--- config.mk ---
export PLATFORM = asap7
export DESIGN_NAME = seq_muldiv_alu
export DESIGN_NICKNAME = d
export VERILOG_FILES = /design/src/rtl/seq_alu_pkg.sv /design/src/rtl/iter_muldiv_core.sv /design/src/rtl/seq_muldiv_alu.sv
export SDC_FILE = /design/constraint.sdc
export NUM_CORES = 1
export LEC_CHECK = 0
export ABC_CLOCK_PERIOD_IN_PS = 941
export BUFFER_PORTS_ARGS = -buffer_cell BUFx2_ASAP7_75t_R
export CELL_PAD_IN_SITES_DETAIL_PLACEMENT = 1
export CELL_PAD_IN_SITES_GLOBAL_PLACEMENT = 2
export CORE_UTILIZATION = 37
export CORNER = TC
export DETAILED_ROUTE_END_ITERATION = 10
export HOLD_SLACK_MARGIN = 3.0
export PLACE_DENSITY_LB_ADDON = 0.1
export SLEW_MARGIN = 15
export SYNTH_ARGS = -nofsm -noshare
export SYNTH_HDL_FRONTEND = slang
export SYNTH_SLANG_ARGS = --single-unit
--- constraint.sdc ---
# times in ps, capacitances in fF
create_clock -name clk -period 941 [get_ports clk]
set_input_delay 282.3 -clock clk [delete_from_list [all_inputs] [get_ports clk]]
set_output_delay 282.3 -clock clk [all_outputs]
set_load 1 [all_outputs]
--- src/rtl/seq_alu_pkg.sv ---
// Shared definitions for the sequential multiply/divide ALU: function codes,
// control FSM states and the registered flag bundle.
package seq_alu_pkg;

  localparam logic [3:0] FN_ADD = 4'd0;
  localparam logic [3:0] FN_SUB = 4'd1;
  localparam logic [3:0] FN_AND = 4'd2;
  localparam logic [3:0] FN_OR  = 4'd3;
  localparam logic [3:0] FN_MUL = 4'd4;
  localparam logic [3:0] FN_DIV = 4'd5;
  localparam logic [3:0] FN_SLL = 4'd8;
  localparam logic [3:0] FN_SRL = 4'd9;
  localparam logic [3:0] FN_ROL = 4'd10;
  localparam logic [3:0] FN_ROR = 4'd11;

  typedef enum logic [1:0] {
    IDLE,
    MUL,
    DIV,
    FIX
  } state_e;

  typedef struct packed {
    logic zero;
    logic sign;
    logic overflow;
    logic div_by_zero;
    logic illegal_op;
  } alu_flags_t;

endpackage

--- src/rtl/iter_muldiv_core.sv ---
// Unsigned shift-add multiplier / restoring divider on operand magnitudes.
// The first iteration runs on the start edge, so WIDTH iterations end WIDTH-1 edges later.
module iter_muldiv_core #(
  parameter int WIDTH = 16
) (
  input  logic             clk,
  input  logic             rst_n,
  input  logic             abort,
  input  logic             start,
  input  logic             is_div,
  input  logic [WIDTH-1:0] a_mag,
  input  logic [WIDTH-1:0] b_mag,
  output logic             done,
  output logic [WIDTH-1:0] lo,
  output logic [WIDTH-1:0] hi
);

  localparam int CNT_W = $clog2(WIDTH);
  localparam logic [CNT_W-1:0] LAST = CNT_W'(WIDTH - 1);

  logic [2*WIDTH-1:0] w_q, w_d, w_src;
  logic [WIDTH-1:0]   m_q, m_d, m_src;
  logic               div_q, div_d, div_src;
  logic               busy_q, busy_d;
  logic [CNT_W-1:0]   cnt_q, cnt_d;
  logic [WIDTH:0]     sum, diff;

  assign done = busy_q && (cnt_q == LAST);
  assign lo   = w_q[WIDTH-1:0];
  assign hi   = w_q[2*WIDTH-1:WIDTH];

  always_comb begin
    // NOTE: every variable gets a value before any branch, so no path can infer a latch.
    w_src   = start ? {{WIDTH{1'b0}}, a_mag} : w_q;
    m_src   = start ? b_mag : m_q;
    div_src = start ? is_div : div_q;
    sum     = {1'b0, w_src[2*WIDTH-1:WIDTH]} + (w_src[0] ? {1'b0, m_src} : '0);
    diff    = {1'b0, w_src[2*WIDTH-2:WIDTH-1]} - {1'b0, m_src};
    w_d     = w_q;
    m_d     = m_src;
    div_d   = div_src;
    busy_d  = busy_q;
    cnt_d   = cnt_q;
    if (abort) begin
      busy_d = 1'b0;
      cnt_d  = '0;
    end else if (start || busy_q) begin
      // Divide: trial-subtract the shifted partial remainder; keep it only if non-negative.
      if (div_src) begin
        w_d = diff[WIDTH] ? {w_src[2*WIDTH-2:0], 1'b0}
                          : {diff[WIDTH-1:0], w_src[WIDTH-2:0], 1'b1};
      end else begin
        w_d = {sum, w_src[WIDTH-1:1]};
      end
      busy_d = !done;
      cnt_d  = done ? '0 : cnt_q + CNT_W'(1);
    end
  end

  // NOTE: sequential state uses non-blocking assignments only; the working registers are
  // reset along with the control bits so no X ever reaches the sign-fix stage.
  always_ff @(posedge clk or negedge rst_n) begin
    if (!rst_n) begin
      w_q    <= '0;
      m_q    <= '0;
      div_q  <= 1'b0;
      busy_q <= 1'b0;
      cnt_q  <= '0;
    end else begin
      w_q    <= w_d;
      m_q    <= m_d;
      div_q  <= div_d;
      busy_q <= busy_d;
      cnt_q  <= cnt_d;
    end
  end

endmodule

--- src/rtl/seq_muldiv_alu.sv ---
// EX-stage ALU: single-cycle add/sub/logic/shift/rotate, iterative signed mul/div,
// valid/ready on both sides and a registered result/flag stage.
module seq_muldiv_alu
  import seq_alu_pkg::*;
#(
  parameter  int WIDTH   = 16,
  localparam int SHAMT_W = $clog2(WIDTH)
) (
  input  logic               clk,
  input  logic               rst_n,
  input  logic               flush,
  input  logic               in_valid,
  output logic               in_ready,
  input  logic [3:0]         func,
  input  logic [WIDTH-1:0]   a,
  input  logic [WIDTH-1:0]   b,
  input  logic [SHAMT_W-1:0] shamt,
  output logic               out_valid,
  input  logic               out_ready,
  output logic [WIDTH-1:0]   res_lo,
  output logic [WIDTH-1:0]   res_hi,
  output logic               zero,
  output logic               sign,
  output logic               overflow,
  output logic               div_by_zero,
  output logic               illegal_op
);

  localparam int MSB = WIDTH - 1;
  localparam logic [WIDTH-1:0] MIN_VAL = {1'b1, {(WIDTH-1){1'b0}}};

  state_e             state_q, state_d;
  logic               accept, is_iter, div_special, core_start, core_done;
  logic               load_single, load_fix;
  logic               neg_a_q, neg_a_d, neg_b_q, neg_b_d, div_op_q, div_op_d;
  logic [WIDTH-1:0]   core_lo, core_hi;
  logic               out_valid_q, out_valid_d;
  logic [WIDTH-1:0]   res_lo_q, res_lo_d, res_hi_q, res_hi_d;
  alu_flags_t         flags_q, flags_d, sc_flags, fx_flags;
  logic [WIDTH-1:0]   sc_lo, sc_hi, fx_lo, fx_hi, add_r, sub_r;
  logic [2*WIDTH-1:0] rol_w, ror_w, prod_mag;

  assign div_special = (b == '0) || (a == MIN_VAL && b == '1);
  assign is_iter     = (func == FN_MUL) || (func == FN_DIV && !div_special);

  // FSM output process: handshake and load strobes.
  always_comb begin
    in_ready    = rst_n && (state_q == IDLE) && (!out_valid_q || out_ready) && !flush;
    accept      = in_valid && in_ready;
    core_start  = accept && is_iter;
    load_single = accept && !is_iter;
    load_fix    = (state_q == FIX) && !flush;
  end

  always_comb begin
    state_d = state_q;
    if (flush) begin
      state_d = IDLE;
    end else begin
      case (state_q)
        IDLE:     if (core_start) state_d = (func == FN_MUL) ? MUL : DIV;
        MUL, DIV: if (core_done) state_d = FIX;
        default:  state_d = IDLE;
      endcase
    end
  end

  always_ff @(posedge clk or negedge rst_n) begin
    if (!rst_n) state_q <= IDLE;
    else        state_q <= state_d;
  end

  iter_muldiv_core #(.WIDTH(WIDTH)) u_core (
    .clk   (clk),
    .rst_n (rst_n),
    .abort (flush),
    .start (core_start),
    .is_div(func == FN_DIV),
    .a_mag (a[MSB] ? -a : a),
    .b_mag (b[MSB] ? -b : b),
    .done  (core_done),
    .lo    (core_lo),
    .hi    (core_hi)
  );

  always_comb begin
    add_r    = a + b;
    sub_r    = a - b;
    rol_w    = {a, a} << shamt;
    ror_w    = {a, a} >> shamt;
    sc_lo    = '0;
    sc_hi    = '0;
    sc_flags = '0;
    case (func)
      FN_ADD: begin
        sc_lo             = add_r;
        sc_flags.overflow = (a[MSB] == b[MSB]) && (add_r[MSB] != a[MSB]);
      end
      FN_SUB: begin
        sc_lo             = sub_r;
        sc_flags.overflow = (a[MSB] != b[MSB]) && (sub_r[MSB] != a[MSB]);
      end
      FN_AND: sc_lo = a & b;
      FN_OR:  sc_lo = a | b;
      FN_SLL: sc_lo = a << shamt;
      FN_SRL: sc_lo = a >> shamt;
      FN_ROL: sc_lo = rol_w[2*WIDTH-1:WIDTH];
      FN_ROR: sc_lo = ror_w[WIDTH-1:0];
      FN_MUL: ;
      FN_DIV: begin
        if (b == '0) begin
          sc_flags.div_by_zero = 1'b1;
          sc_hi                = a;
        end else if (div_special) begin
          sc_lo             = MIN_VAL;
          sc_flags.overflow = 1'b1;
        end
      end
      default: sc_flags.illegal_op = 1'b1;
    endcase
    sc_flags.zero = (sc_lo == '0);
    sc_flags.sign = sc_lo[MSB];
  end

  // Sign fix: quotient negative when signs differ, remainder follows the dividend.
  always_comb begin
    prod_mag = {core_hi, core_lo};
    fx_lo    = '0;
    fx_hi    = '0;
    fx_flags = '0;
    if (div_op_q) begin
      fx_lo = (neg_a_q ^ neg_b_q) ? -core_lo : core_lo;
      fx_hi = neg_a_q ? -core_hi : core_hi;
    end else begin
      {fx_hi, fx_lo} = (neg_a_q ^ neg_b_q) ? -prod_mag : prod_mag;
    end
    fx_flags.zero = (fx_lo == '0);
    fx_flags.sign = fx_lo[MSB];
  end

  always_comb begin
    neg_a_d     = core_start ? a[MSB] : neg_a_q;
    neg_b_d     = core_start ? b[MSB] : neg_b_q;
    div_op_d    = core_start ? (func == FN_DIV) : div_op_q;
    out_valid_d = out_valid_q;
    res_lo_d    = res_lo_q;
    res_hi_d    = res_hi_q;
    flags_d     = flags_q;
    if (flush) begin
      out_valid_d = 1'b0;
    end else if (load_single) begin
      out_valid_d = 1'b1;
      res_lo_d    = sc_lo;
      res_hi_d    = sc_hi;
      flags_d     = sc_flags;
    end else if (load_fix) begin
      out_valid_d = 1'b1;
      res_lo_d    = fx_lo;
      res_hi_d    = fx_hi;
      flags_d     = fx_flags;
    end else if (out_ready) begin
      out_valid_d = 1'b0;
    end
  end

  always_ff @(posedge clk or negedge rst_n) begin
    if (!rst_n) begin
      neg_a_q     <= 1'b0;
      neg_b_q     <= 1'b0;
      div_op_q    <= 1'b0;
      out_valid_q <= 1'b0;
      res_lo_q    <= '0;
      res_hi_q    <= '0;
      flags_q     <= '0;
    end else begin
      neg_a_q     <= neg_a_d;
      neg_b_q     <= neg_b_d;
      div_op_q    <= div_op_d;
      out_valid_q <= out_valid_d;
      res_lo_q    <= res_lo_d;
      res_hi_q    <= res_hi_d;
      flags_q     <= flags_d;
    end
  end

  assign out_valid   = out_valid_q;
  assign res_lo      = res_lo_q;
  assign res_hi      = res_hi_q;
  assign zero        = flags_q.zero;
  assign sign        = flags_q.sign;
  assign overflow    = flags_q.overflow;
  assign div_by_zero = flags_q.div_by_zero;
  assign illegal_op  = flags_q.illegal_op;

endmodule

# Word level (Yosys, flattened, before mapping)

Cells that the tools add are included.

Register bits after elaboration: 97
Logic and storage cells: 134
Latch bits: 0
Output and inout port bits: 39
Memory bits (read-only): 0
RAM bits: 0
Input bits: 45
Memories: 0

Bitwise gates (word level): 4
Mux-type cells: 44
Equal/unequal tests: 21
Div/mod/pow operators: 0
$lt $le $gt $ge: 0
Multipliers: 0
$add $sub $neg: 10
Shift operators: 4
Reduce and logical (&&, ||, !) cells: 34

Operators with widths:

| kind                   | count |
|---|---|
| $mux W16               | 16 |
| $pmux W16 S9           | 1 |
| $mux W32               | 4 |
| $neg A16 Y16           | 4 |
| $logic_not A16 Y1      | 3 |
| $eq A16 B16 Y1 const B | 2 |
| $neg A32 Y32           | 1 |
| $shl A32 B4 Y32        | 1 |
| $shr A32 B4 Y16        | 1 |
| $eq A4 B4 Y1 const B   | 5 |
| $add A16 B17 Y17       | 1 |
| $sub A16 B16 Y17       | 1 |
| $add A16 B16 Y16       | 1 |
| $and A16 B16 Y16       | 1 |
| $or A16 B16 Y16        | 1 |
| $shl A16 B4 Y16        | 1 |
| $shr A16 B4 Y16        | 1 |
| $sub A16 B16 Y16       | 1 |
| $logic_and A1 B1 Y1    | 12 |
| $mux W1                | 12 |
| $mux W4                | 3 |
| $mux W5                | 2 |
| $reduce_or A10 Y1      | 1 |
| $eq A4 B2 Y1 const B   | 2 |
| other kinds (22)       | 39 |

# Longest topological paths before layout

Gate-level depths: netlist of run 1.

Depth after elaboration: 11
Gate-level depth with buffers: 23
Depth with buffers taken out: 18

# By module

A second synthesis of run 1 with hierarchy kept.

Cell total of the unflattened synthesis: 1756
Area, all modules: 206.628 sq um

By module, submodules not included:

| module           | sequential area each (sq um) | cells each | area an instance (sq um) | instances |
|---|---|---|---|---|
| seq_muldiv_alu   | 15.921                       | 1086       | 124.615                  | 1 |
| iter_muldiv_core | 20.470                       | 670        | 82.012                   | 1 |

# Least setup slack after synthesis of run 1

Ideal clock, no wire load.

Path type: input to register
Start point: input port b[1]
End point: register u_core.w_q[31]
Path slack: -27.0 ps
Arrival time: 939.8 ps
Stages: 21
Buffers on the path: 6
Setup time: 28.2 ps
Data required time: 912.8 ps
Cell sequence: BUFx6f OR5x1 OR4x2 OAI21x1 OAI21x1 BUFx6f AND2x2 BUFx3 BUFx2 BUFx2 BUFx2 NOR2x1 FAx1 AO21x1 OR5x1 OA211x2 AND3x1 OR4x1 AND2x2 OR3x1 AOI221x1

Cells in the longest elaborated chain, start to end: 11
Elaborated cells on any way between the ends: 20
Those cells by class: 3 x add/sub; 1 x eq/ne; 7 x mux; 9 x reduce/logical

RTL lines:

| element                                                                   | RTL line               | source |
|---|---|---|
| from (decl)                                                               | seq_muldiv_alu.sv:16   | `input logic [WIDTH-1:0] b,` |
| parallel branches: the longest is 11 deep, another holds $add A16 B17 Y17 | --                     |  |
| to (signal assigned)                                                      | iter_muldiv_core.sv:70 | `w_q <= w_d;` |
| to (decl)                                                                 | iter_muldiv_core.sv:21 | `logic [2*WIDTH-1:0] w_q, w_d, w_src;` |

Parallel ways; which one is timed is not known.
A chain may end at the register's enable or synchronous reset.

# Worst setup path after layout of run 1

Start point: input port b[3]
End point: register u_core.w_q[17]

Cells in the longest elaborated chain, start to end: 11
Elaborated cells on any way between the ends: 20
Those cells by class: 3 x add/sub; 1 x eq/ne; 7 x mux; 9 x reduce/logical

RTL lines:

| element |
|---|
| parallel branches: the longest is 11 deep, another holds $sub A16 B16 Y17 |

Parallel ways; which one is timed is not known.

==> results of run 1 <==
==> kinds of logic (layout without fill, tap and decap cells) <==
| group | after synthesis | count (layout) | synth area share (%) |
|---|---|---|---|
| buf+inv | 288 | 281 | 8.497 |
| simple gates | 557 | 557 | 24.32 |
| xor+xnor | 138 | 138 | 10.51 |
| compound gates | 681 | 681 | 36.85 |
| fa+ha+maj | 39 | 39 | 2.533 |
| flops | 96 | 96 | 17.27 |
| other cells | 1 | 96 | 0.02076 |
==> cell usage in the layout, fill, tap and decap left out, types with 34 or more instances in the layout <==
master and count:
OAI21x1 40, INVx1 128, NOR2x1 52, MAJx2 36, OA211x2 118, OA21x2 127
AND2x2 89, OR2x2 67, AND3x1 56, OR3x1 89, DFFASRHQNx1 96, AO21x1 197
XNOR2x2 103, AOI21x1 62, XOR2x2 34, BUFx3 54, NAND2x1 113, TIEHIx1 96
BUFx2 83
==> area by class of cell <==
| class | instances | area (um^2) |
|---|---|---|
| Timing Repair Buffer | 137 | 10.85 |
| Clock inverter | 4 | 0.3499 |
| Multi-Input combinational cell | 1415 | 156.5 |
| Fill cell | 3640 | 344.9 |
| Sequential cell | 96 | 36.39 |
| Tap cell | 176 | 5.132 |
| Clock buffer | 11 | 1.852 |
| Inverter | 129 | 5.657 |
| Tie cell | 96 | 4.199 |
==> metrics by stage <==
stage	worst slack, ps	hold slack, ps	total power, mW	cell area (um^2)	utilization (%)
after floorplan	2.176	55.01	0.9425	215.1	-
after detailed placement	30.73	58.44	1.060	218.7	38.65
after global routing	76.58	58.43	1.193	220.9	39.04
after CTS	100.4	57.92	1.149	220.9	39.04
after global placement	41.55	57.63	1.059	218.7	38.65
final	82.88	57.34	1.153	220.9	39.04
==> how the worst max path moves through the flow <==
| stage | start | to | slack, ps | cells after the start |
|---|---|---|---|---|
| finish | b[3] | u_core.w_q[17] | 83 | 14 |
| global route | b[3] | u_core.w_q[17] | 77 | 14 |
| CTS | b[3] | u_core.w_q[31] | 100 | 17 |
| detailed placement | b[3] | u_core.w_q[31] | 31 | 17 |
| global placement | b[3] | u_core.w_q[31] | 42 | 17 |
| floorplan | b[1] | u_core.w_q[31] | 2 | 21 |
==> routing by layer <==
layer | wire length [um] | vias to the layer above
M1 | - | 6552
M2 | 3126 | 10872
M3 | 3385 | 1042
M4 | 662 | 71
M5 | 123 | 0
M6 | 0 | 0
M7 | 0 | -
==> power by group through the flow <==
stage	combinational (mW)	sequential (mW)	clock (mW)
after floorplan	0.754	0.188	0
after global placement	0.828	0.230	0
after detailed placement	0.829	0.231	0
after CTS	0.832	0.227	0.0892
after global routing	0.869	0.231	0.0928
final	0.836	0.229	0.0882
==> critical path: cells and delay by family <==
family                 cells  cell delay, ps
AND/OR/NAND/NOR            6             315
buffers and inverters      2              67
AO/OA/AOI/OAI              5             163
XOR/XNOR                   1              37
==> state kept, by name (all words and copies together) (netlist names) <==
register,count
neg_a_q,1
div_by_zero,1
illegal_op,1
u_core.m_q,16
state_q,2
zero,1
overflow,1
res_hi,16
div_op_q,1
u_core.busy_q,1
out_valid,1
u_core.w_q,32
res_lo,16
u_core.div_q,1
u_core.cnt_q,4
neg_b_q,1
==> out/qor.yml, run 1 <==
status: "complete, no violations"
fin_tns_setup_ps: 0
grtUsagem3_pct: 24.86
cts_tree: "done"
reg2reg_from: "out_valid"
switching_power_mw: 0.5116
powerDensity_nw_per_um2: 5220
fin_nets: 1932
synthTopCellsByArea: "DFFASRHQNx1, AO21x1, XNOR2x2"
netlist_area_um2: 210.7
dieArea_um2: 668.9
start_kind: "input pin"
postSynthAreaPerCell_um2: 0.1171
n_antenna_cell: 0
worst_ep_arrival_time_ps: 900
dr.pass1.iters: 4
cts_root_buf: "BUFx8"
fin_crit_sh_pct: 91.19
hold_violations: 0
htreeDepth: 3
drt_iter0_drc: 376
path_common_cell: "OAI21x1"
path_clk_slew_ps: 19
routedWlPerCell_um: 3.536
hold_buffers: 0
ant_nets: 0
slowest_stage: "OR5x1"
slew_headroom_pct: 33.79
coreArea_um2: 565.8
vias: 18537
seq_power_share_pct: 19.8
final-max-slew-violation-count: 0
port_buffers: 83
crit_path_cell_trace: "BUFx2 > OR5x1 > OR4x2 > OAI21x1 > OAI21x1 > AND2x4 > BUFx3 > NOR2x1 > XOR2x2 > AO22x1 > OR2x2 > AND4x1 > OA21x2 > OA22x2"
grt_max_degree: 81
synthCells: 1800
slowest_delay_ps: 71
p_leak_nw: 164.6
period_needed_ps: 858.1
start_util_pct: 37.24
cts_setup_buffers: 0
cts_max_path_buffers: 2
synthArstFlopShare_pct: 100.0
grt_pass1_vias: 16067
gr-max-usage-layer: "M2"
place_inst: 2049
overflow: 0
worstHoldEndpoint: "overflow"
fin_worst_skew_ps: 4.431
chipHeight_um: 25.86
area_growth_pct: 4.844
m4_usage_pct: 3.408
synth_ff_type: "DFFASRHQNx1"
yosys_warnings: 1
clock_power_share_pct: 7.6
worst_pin_slew_ps: 211.9
holdPathStages: 1
dp_hpwl_mm: 5.684
ios: 84
setup_viol_count_final: 0
rr_worst_depth: 12
clock_latency_ps: 61
numCtsBuffers: 9
grt_pass1_wl_mm: 10.43
ys_types: 48
rsz0062_at_grt: "false"
synth_top_area_share_pct: 17.27
cts_resized: 0
max_cap_violations: 0
route.detailed.drc: 0
worstHoldStart: "overflow"
globalplace.congestion: 0.6087
yosys_register_bits: 96
rows: 88
die_w_um: 25.86
synth_top_area_cell: "DFFASRHQNx1"
r2r_end: "u_core.w_q[17]"
p_int_mw: 0.6414
viasPerCell: 8.981
clock_sinks: 96
hp-class: "reg2reg"
layoutNonFillerInstCount: 2064
synth_most_common_cell: "AO21x1"
ys_seq_area_share_pct: 17.27
fmax_mhz: 1165
required_ps: 983
crit_type: "in2reg"
drt-total-wl_mm: 7.298
r2r_slack_ps: 304
drive_above_1_share_pct: 40.52
synth_common_cells: "AO21x1, BUFx2, INVx1, OA21x2, OA211x2"
grt_use_total_pct: 12.81
p_comb_share_pct: 72.5
use_m2_pct: 32.19
ir_drop_mv: 1.544
worstSetupEndpointType: "flop"
cp_max_fo: 51
swShare_pct: 44.37
No activity file was read; power rests on OpenSTA's default activity.
==> inputs of run 2 (changes only) <==
--- a/config.mk
+++ b/config.mk
@@ -5,11 +5,13 @@
 export SDC_FILE = /design/constraint.sdc
 export NUM_CORES = 1
 export LEC_CHECK = 0
+export ABC_AREA = 1
 export ABC_CLOCK_PERIOD_IN_PS = 941
 export BUFFER_PORTS_ARGS = -buffer_cell BUFx2_ASAP7_75t_R
 export CELL_PAD_IN_SITES_DETAIL_PLACEMENT = 1
 export CELL_PAD_IN_SITES_GLOBAL_PLACEMENT = 2
-export CORE_UTILIZATION = 37
+export CORE_ASPECT_RATIO = 0.8
+export CORE_UTILIZATION = 36
 export CORNER = TC
 export DETAILED_ROUTE_END_ITERATION = 10
 export HOLD_SLACK_MARGIN = 3.0
@@ -17,4 +19,6 @@
 export SLEW_MARGIN = 15
 export SYNTH_ARGS = -nofsm -noshare
 export SYNTH_HDL_FRONTEND = slang
+export SYNTH_HIERARCHICAL = 1
+export SYNTH_MINIMUM_KEEP_SIZE = 0
 export SYNTH_SLANG_ARGS = --single-unit
==> run 2 against run 1 <==
Worst setup slack better by 10 ps. Fmax increased by 1.2%. Non-clock buffer count decreased by 16. Critical path depth grew 7. Highest routed layer unchanged. Combinational power rose by 33%. Critical endpoint is now u_core/w_q[22]. Final cell count up 26%.
==> out/qor.yml, run 2 <==
status: "complete, no violations"
crit_type: "in2reg"
grt_pass1_vias: 17865
yosys_register_bits: 96
cts_setup_buffers: 0
p_leak_nw: 187.8
mostFrequentLayoutCells: "NAND2x1, INVx1, NOR2x1, AOI21x1, OAI21x1"
cts_tree: "done"
drive_above_1_share_pct: 19.75
cts_root_buf: "BUFx8"
setup_ws_ps: 93.20
dr_wl_m3_mm: 3.398
synth_common_cells: "NAND2x1, INVx1, NOR2x1, AOI21x1, OAI21x1"
worst_ep_arrival_time_ps: 887
clock_sinks: 96
globalplace.congestion: 0.6260
yosys_warnings: 33
synth_top_area_share_pct: 14.87
max_cap_violations: 0
grt_pass1_wl_mm: 11.77
r2r_slack_ps: 337
cp-endpoint: "u_core/w_q[22]"
ant_nets: 0
area_growth_pct: 5.498
overflow: 0
netlist_area_um2: 244.8
clock_latency_ps: 61
wirelength_m2_mm: 4.075
n_antenna_cell: 0
r2r_end: "u_core/w_q[22]"
fmax_mhz: 1180
cts_max_path_buffers: 2
ys_seq_area_share_pct: 14.87
synth_most_common_cell: "NAND2x1"
slew_headroom_pct: 29.48
dr.pass1.iters: 4
fin_tns_setup_ps: 0
rows: 86
grt_use_total_pct: 12.44
fin_nets: 2423
synthCells: 2254
chipHeight_um: 25.32
ios: 84
synthTopCellsByArea: "DFFASRHQNx1, AOI21x1, OAI21x1"
preCtsSetupSlack_ps: 41.63
hold_violations: 0
cts_resized: 0
cp_max_fo: 50
grt_max_degree: 97
drt-total-wl_mm: 8.291
wl_m4_um: 769
hold_buffers: 0
drt_iter0_drc: 300
largest_register_ffs: 32
die_w_um: 31.15
dieArea_um2: 788.8
rr_worst_depth: 17
final-max-slew-violation-count: 0
crit_start: "b[1]"
whs_ps: 56.92
coreArea_um2: 675.8
ys_types: 42
reg2reg_from: "state_q[1]"
port_buffers: 83
numCtsBuffers: 9
period_needed_ps: 847.8
synth_top_area_cell: "DFFASRHQNx1"
htreeDepth: 3
largest-register: "u_core/w_q"
start_util_pct: 36.22
synth_ff_type: "DFFASRHQNx1"
viasPerCell: 7.851
layout_commonest_cell: "NAND2x1"
dp_hpwl_mm: 6.857
postSynthAreaPerCell_um2: 0.1086
routedWlPerCell_um: 3.194
required_ps: 980
worstSetupEndpointType: "flop"
ir_drop_mv: 1.946
setup_viol_count_final: 0
hp-class: "reg2reg"
rsz0062_at_grt: "false"
path_clk_slew_ps: 25
worst_pin_slew_ps: 225.7
synthArstFlopShare_pct: 100.0
fin_worst_skew_ps: 5.593
vias: 20381
fin_crit_sh_pct: 90.10
route.detailed.drc: 0
start_kind: "input pin"
powerDensity_nw_per_um2: 5615
## run 2: cell count changes after synthesis, sizes merged, moves of 48 or more
cell,change
AO21,-71
AOI21,+208
BUF,-54
INV,+204
NAND2,+207
NOR2,+257
OA21,-48
OA211,-114
OAI21,+207
OR2,-52
OR3,-77
XNOR2,-96
## run 2: layout make-up
type                            count  area [um^2]
Tap cell                          216        6.299
Tie cell                           96        4.199
Timing Repair Buffer              121        10.15
Sequential cell                    96        36.39
Clock inverter                      6        1.298
Clock buffer                       10        1.779
Inverter                          333        15.12
Multi-Input combinational cell   1718        183.0
Fill cell                        4516        417.6
## run 2: worst min path at each step
stage | start | to | slack [ps] | cells past startpoint
2_1_floorplan | overflow | overflow | 55 | 1
3_3_place_gp | res_lo[2] | res_lo[2] | 57 | 1
3_5_place_dp | res_lo[2] | res_lo[2] | 58 | 1
4_1_cts | res_lo[2] | res_lo[2] | 57 | 1
5_1_grt | res_lo[2] | res_lo[2] | 59 | 1
6_report | res_lo[2] | res_lo[2] | 57 | 1
## run 2: report_power, final
part	leakage (nW)	internal, mW	switching (mW)
combinational	167	0.409	0.701
sequential	17.1	0.197	0.0464
clock	3.37	0.0420	0.0541
total	188	0.648	0.802
## run 2: critical path: stages
cell and delay, ps:
BUFx2 35, NOR2x2 30, NAND3x2 27, NOR2x2 25
NAND3x2 23, NOR3x1 25, OAI21x1 21, AND2x2 34
BUFx10 38, NOR2x2 39, INVx2 25, OAI21x1 16
NAND2x1 23, NOR2x1 23, AOI21x1 25, OA21x2 33
OAI21x1 29, BUFx6f 35, AOI21x1 20, OAI21x1 18
AOI21x1 15
## run 2: cells by family (layout without fill, tap and decap cells)
family | after synthesis | count (layout) | share of synthesized area (%)
and+or+nand+nor | 854 | 854 | 33.35
xor gates and xnor gates | 84 | 84 | 5.504
AOI/OAI and AO/OA | 768 | 768 | 35.18
adders and majority gates | 12 | 12 | 0.7327
DFF | 96 | 96 | 14.87
other | 2 | 96 | 0.03574
buffers and inverters | 438 | 470 | 10.33
## run 2: stage by stage
stage / std cells / area [um^2] / power (mW) / utilization, %
floorplan: 2348 / 248.9 / 1.184 / -
global route: 2596 / 258.2 / 1.514 / 38.21
detailed placement: 2579 / 254.7 / 1.357 / 37.69
CTS: 2595 / 257.8 / 1.454 / 38.14
finish: 2596 / 258.2 / 1.450 / 38.21
global placement: 2579 / 254.7 / 1.351 / 37.69
## run 2: layer usage
metal  global-route usage, %  vias up  part of all wire [%]
M3                     21.12     1022                    41
M1                         -     7447                     -
M7                         0        -                     0
M4                     3.155       51                   9.3
M5                    0.7329        0                  0.58
M6                         0        0                     0
M2                     35.89    11861                    49
==> inputs of run 3 (changes only) <==
--- a/config.mk
+++ b/config.mk
@@ -11,6 +11,7 @@
 export CELL_PAD_IN_SITES_DETAIL_PLACEMENT = 1
 export CELL_PAD_IN_SITES_GLOBAL_PLACEMENT = 2
 export CORE_ASPECT_RATIO = 0.8
+export CORE_MARGIN = 1.5
 export CORE_UTILIZATION = 36
 export CORNER = TC
 export DETAILED_ROUTE_END_ITERATION = 10
==> run 3 against run 2 <==
Via count rose by 0.59%. First-iteration DRC count rose by 2.3%. Sequential share of layout area barely moved. Largest cell class unchanged. Worst setup slack got worse by 11 ps. Non-clock buffer count rose by 6.
==> out/qor.yml, run 3 (same netlist as run 2, synthesis figures left out) <==
dr.pass1.iters: 4
clock_sinks: 96
drt-total-wl_mm: 8.368
area_growth_pct: 5.462
routedWlPerCell_um: 3.220
worst_pin_slew_ps: 284.4
port_buffers: 83
hp-class: "reg2reg"
fin_worst_skew_ps: 4.817
rows: 85
fin_total_pwr_mw: 1.456
reg2reg_from: "out_valid"
layout_commonest_cell: "NAND2x1"
whs_ps: 56.46
slowest_stage: "AND2x2"
cp_max_fo: 34
hold_buffers: 0
globalplace.congestion: 0.6312
cpLargestDelayFamily: "simple AND/OR/NAND/NOR gates"
coreArea_um2: 668.0
hold_violations: 0
clock_latency_ps: 60
period_needed_ps: 859.1
final-max-slew-violation-count: 0
setup_viol_count_final: 0
start_util_pct: 36.64
vias: 20501
grt_pass1_wl_mm: 11.85
route.detailed.drc: 0
die_w_um: 32.15
cts_root_buf: "BUFx8"
fmax_mhz: 1164
htreeDepth: 3
mostFrequentLayoutCells: "NAND2x1, INVx1, NOR2x1, AOI21x1, OAI21x1"
cts_max_path_buffers: 2
slew_headroom_pct: 11.13
crit_type: "in2reg"
viasPerCell: 7.888
grt_max_degree: 59
grt_pass1_vias: 17868
cts_resized: 0
overflow: 0
setup_ws_ps: 81.93
p_leak_nw: 188.2
dp_hpwl_mm: 6.953
path_clk_slew_ps: 24
numCtsBuffers: 9
powerDensity_nw_per_um2: 5639
start_kind: "input pin"
worst_ep_arrival_time_ps: 899
grt_use_total_pct: 11.55
rsz0062_at_grt: "false"
drive_above_1_share_pct: 19.95
preCtsSetupSlack_ps: 23.76
max_cap_violations: 0
ios: 84
fin_nets: 2429
fin_area_um2: 258.1
required_ps: 981
largest_register_ffs: 32
largest-register: "u_core/w_q"
chipHeight_um: 26.32
crit_path_cell_trace: "BUFx2 > NOR2x2 > NAND3x2 > NOR2x2 > NAND3x2 > NOR3x1 > OAI21x1 > AND2x2 > BUFx10 > NOR2x2 > INVx2 > OAI21x1 > NAND2x1 > NOR2x2 > NAND2x1 > NOR2x1 > INVx1 > OAI21x1 > BUFx3 > NAND2x1 > AOI21x1 > AOI21x1"
ir_drop_mv: 1.867
dpl_cell_area_um2: 255.2
n_antenna_cell: 0
ant_nets: 0
status: "complete, no violations"
drt_iter0_drc: 307
fin_tns_setup_ps: 0
worstHoldStart: "res_lo[2]"
worstSetupEndpointType: "flop"
slowest_delay_ps: 48
cts_tree: "done"
path_buf_inv: 5
fin_crit_sh_pct: 91.29
crit_start: "b[1]"
path_common_cell: "NOR2x2"
dieArea_um2: 846.3
cts_setup_buffers: 0
## run 3: cell types whose count changed in the layout (fill, tap and decap cells not counted), sizes merged
cell,delta
INV,+1
BUF,+6
CKINVDC,-1
## run 3: worst register-to-register path, stage by stage, from the launching register on
cell and delay, ps:
DFFASRHQNx1 64, NOR2x1 17, INVx1 16, AND4x1 33
AND2x2 32, AND2x2 51, BUFx10 45, NOR2x2 58
INVx2 26, OAI21x1 19, NAND2x1 32, NOR2x2 28
NAND2x1 22, NOR2x1 21, INVx1 15, OAI21x1 10
BUFx3 40, NAND2x1 33, AOI21x1 17, AOI21x1 14
## run 3: report_power, final
group | total (mW) | internal, mW | switching, mW
registers | 0.243 | 0.197 | 0.0465
logic | 1.12 | 0.409 | 0.708
clock network | 0.0958 | 0.0419 | 0.0539
total | 1.46 | 0.647 | 0.808
## run 3: stage by stage
step / cells / util (%)
after global routing: 2599 / 38.64
after floorplan: 2348 / -
after global placement: 2583 / 38.21
after CTS: 2599 / 38.64
final: 2599 / 38.64
after detailed placement: 2583 / 38.21
## run 3: area by class of cell
type	count	area, um^2
fill	4426	409.8
multi-input combinational	1718	183.0
sequential	96	36.39
inverter	333	15.12
timing repair buffer	127	10.32
tap	213	6.211
tie	96	4.199
clock buffer	10	1.779
clock inverter	6	1.123
## run 3: per-layer routing
layer  up-vias  wire [um]  track usage [%]
M7           -          0                0
M6           0          0                0
M5           0         63           0.8605
M4          55        869            3.592
M3        1132       3461            19.60
M2       11855       3973            32.46
M1        7459          -                -
## run 3: final timing paths
kind / endpoint / slack [ps] / depth (start not counted)
max: u_core/w_q[24] / 82 / 22
min: res_lo[2] / 56 / 1
max reg2reg: u_core/w_q[24] / 329 / 19
min reg2reg: res_lo[2] / 56 / 1
max in group asynchronous: u_core/w_q[28] / 512 / 3
min in group asynchronous: res_lo[12] / 251 / 2
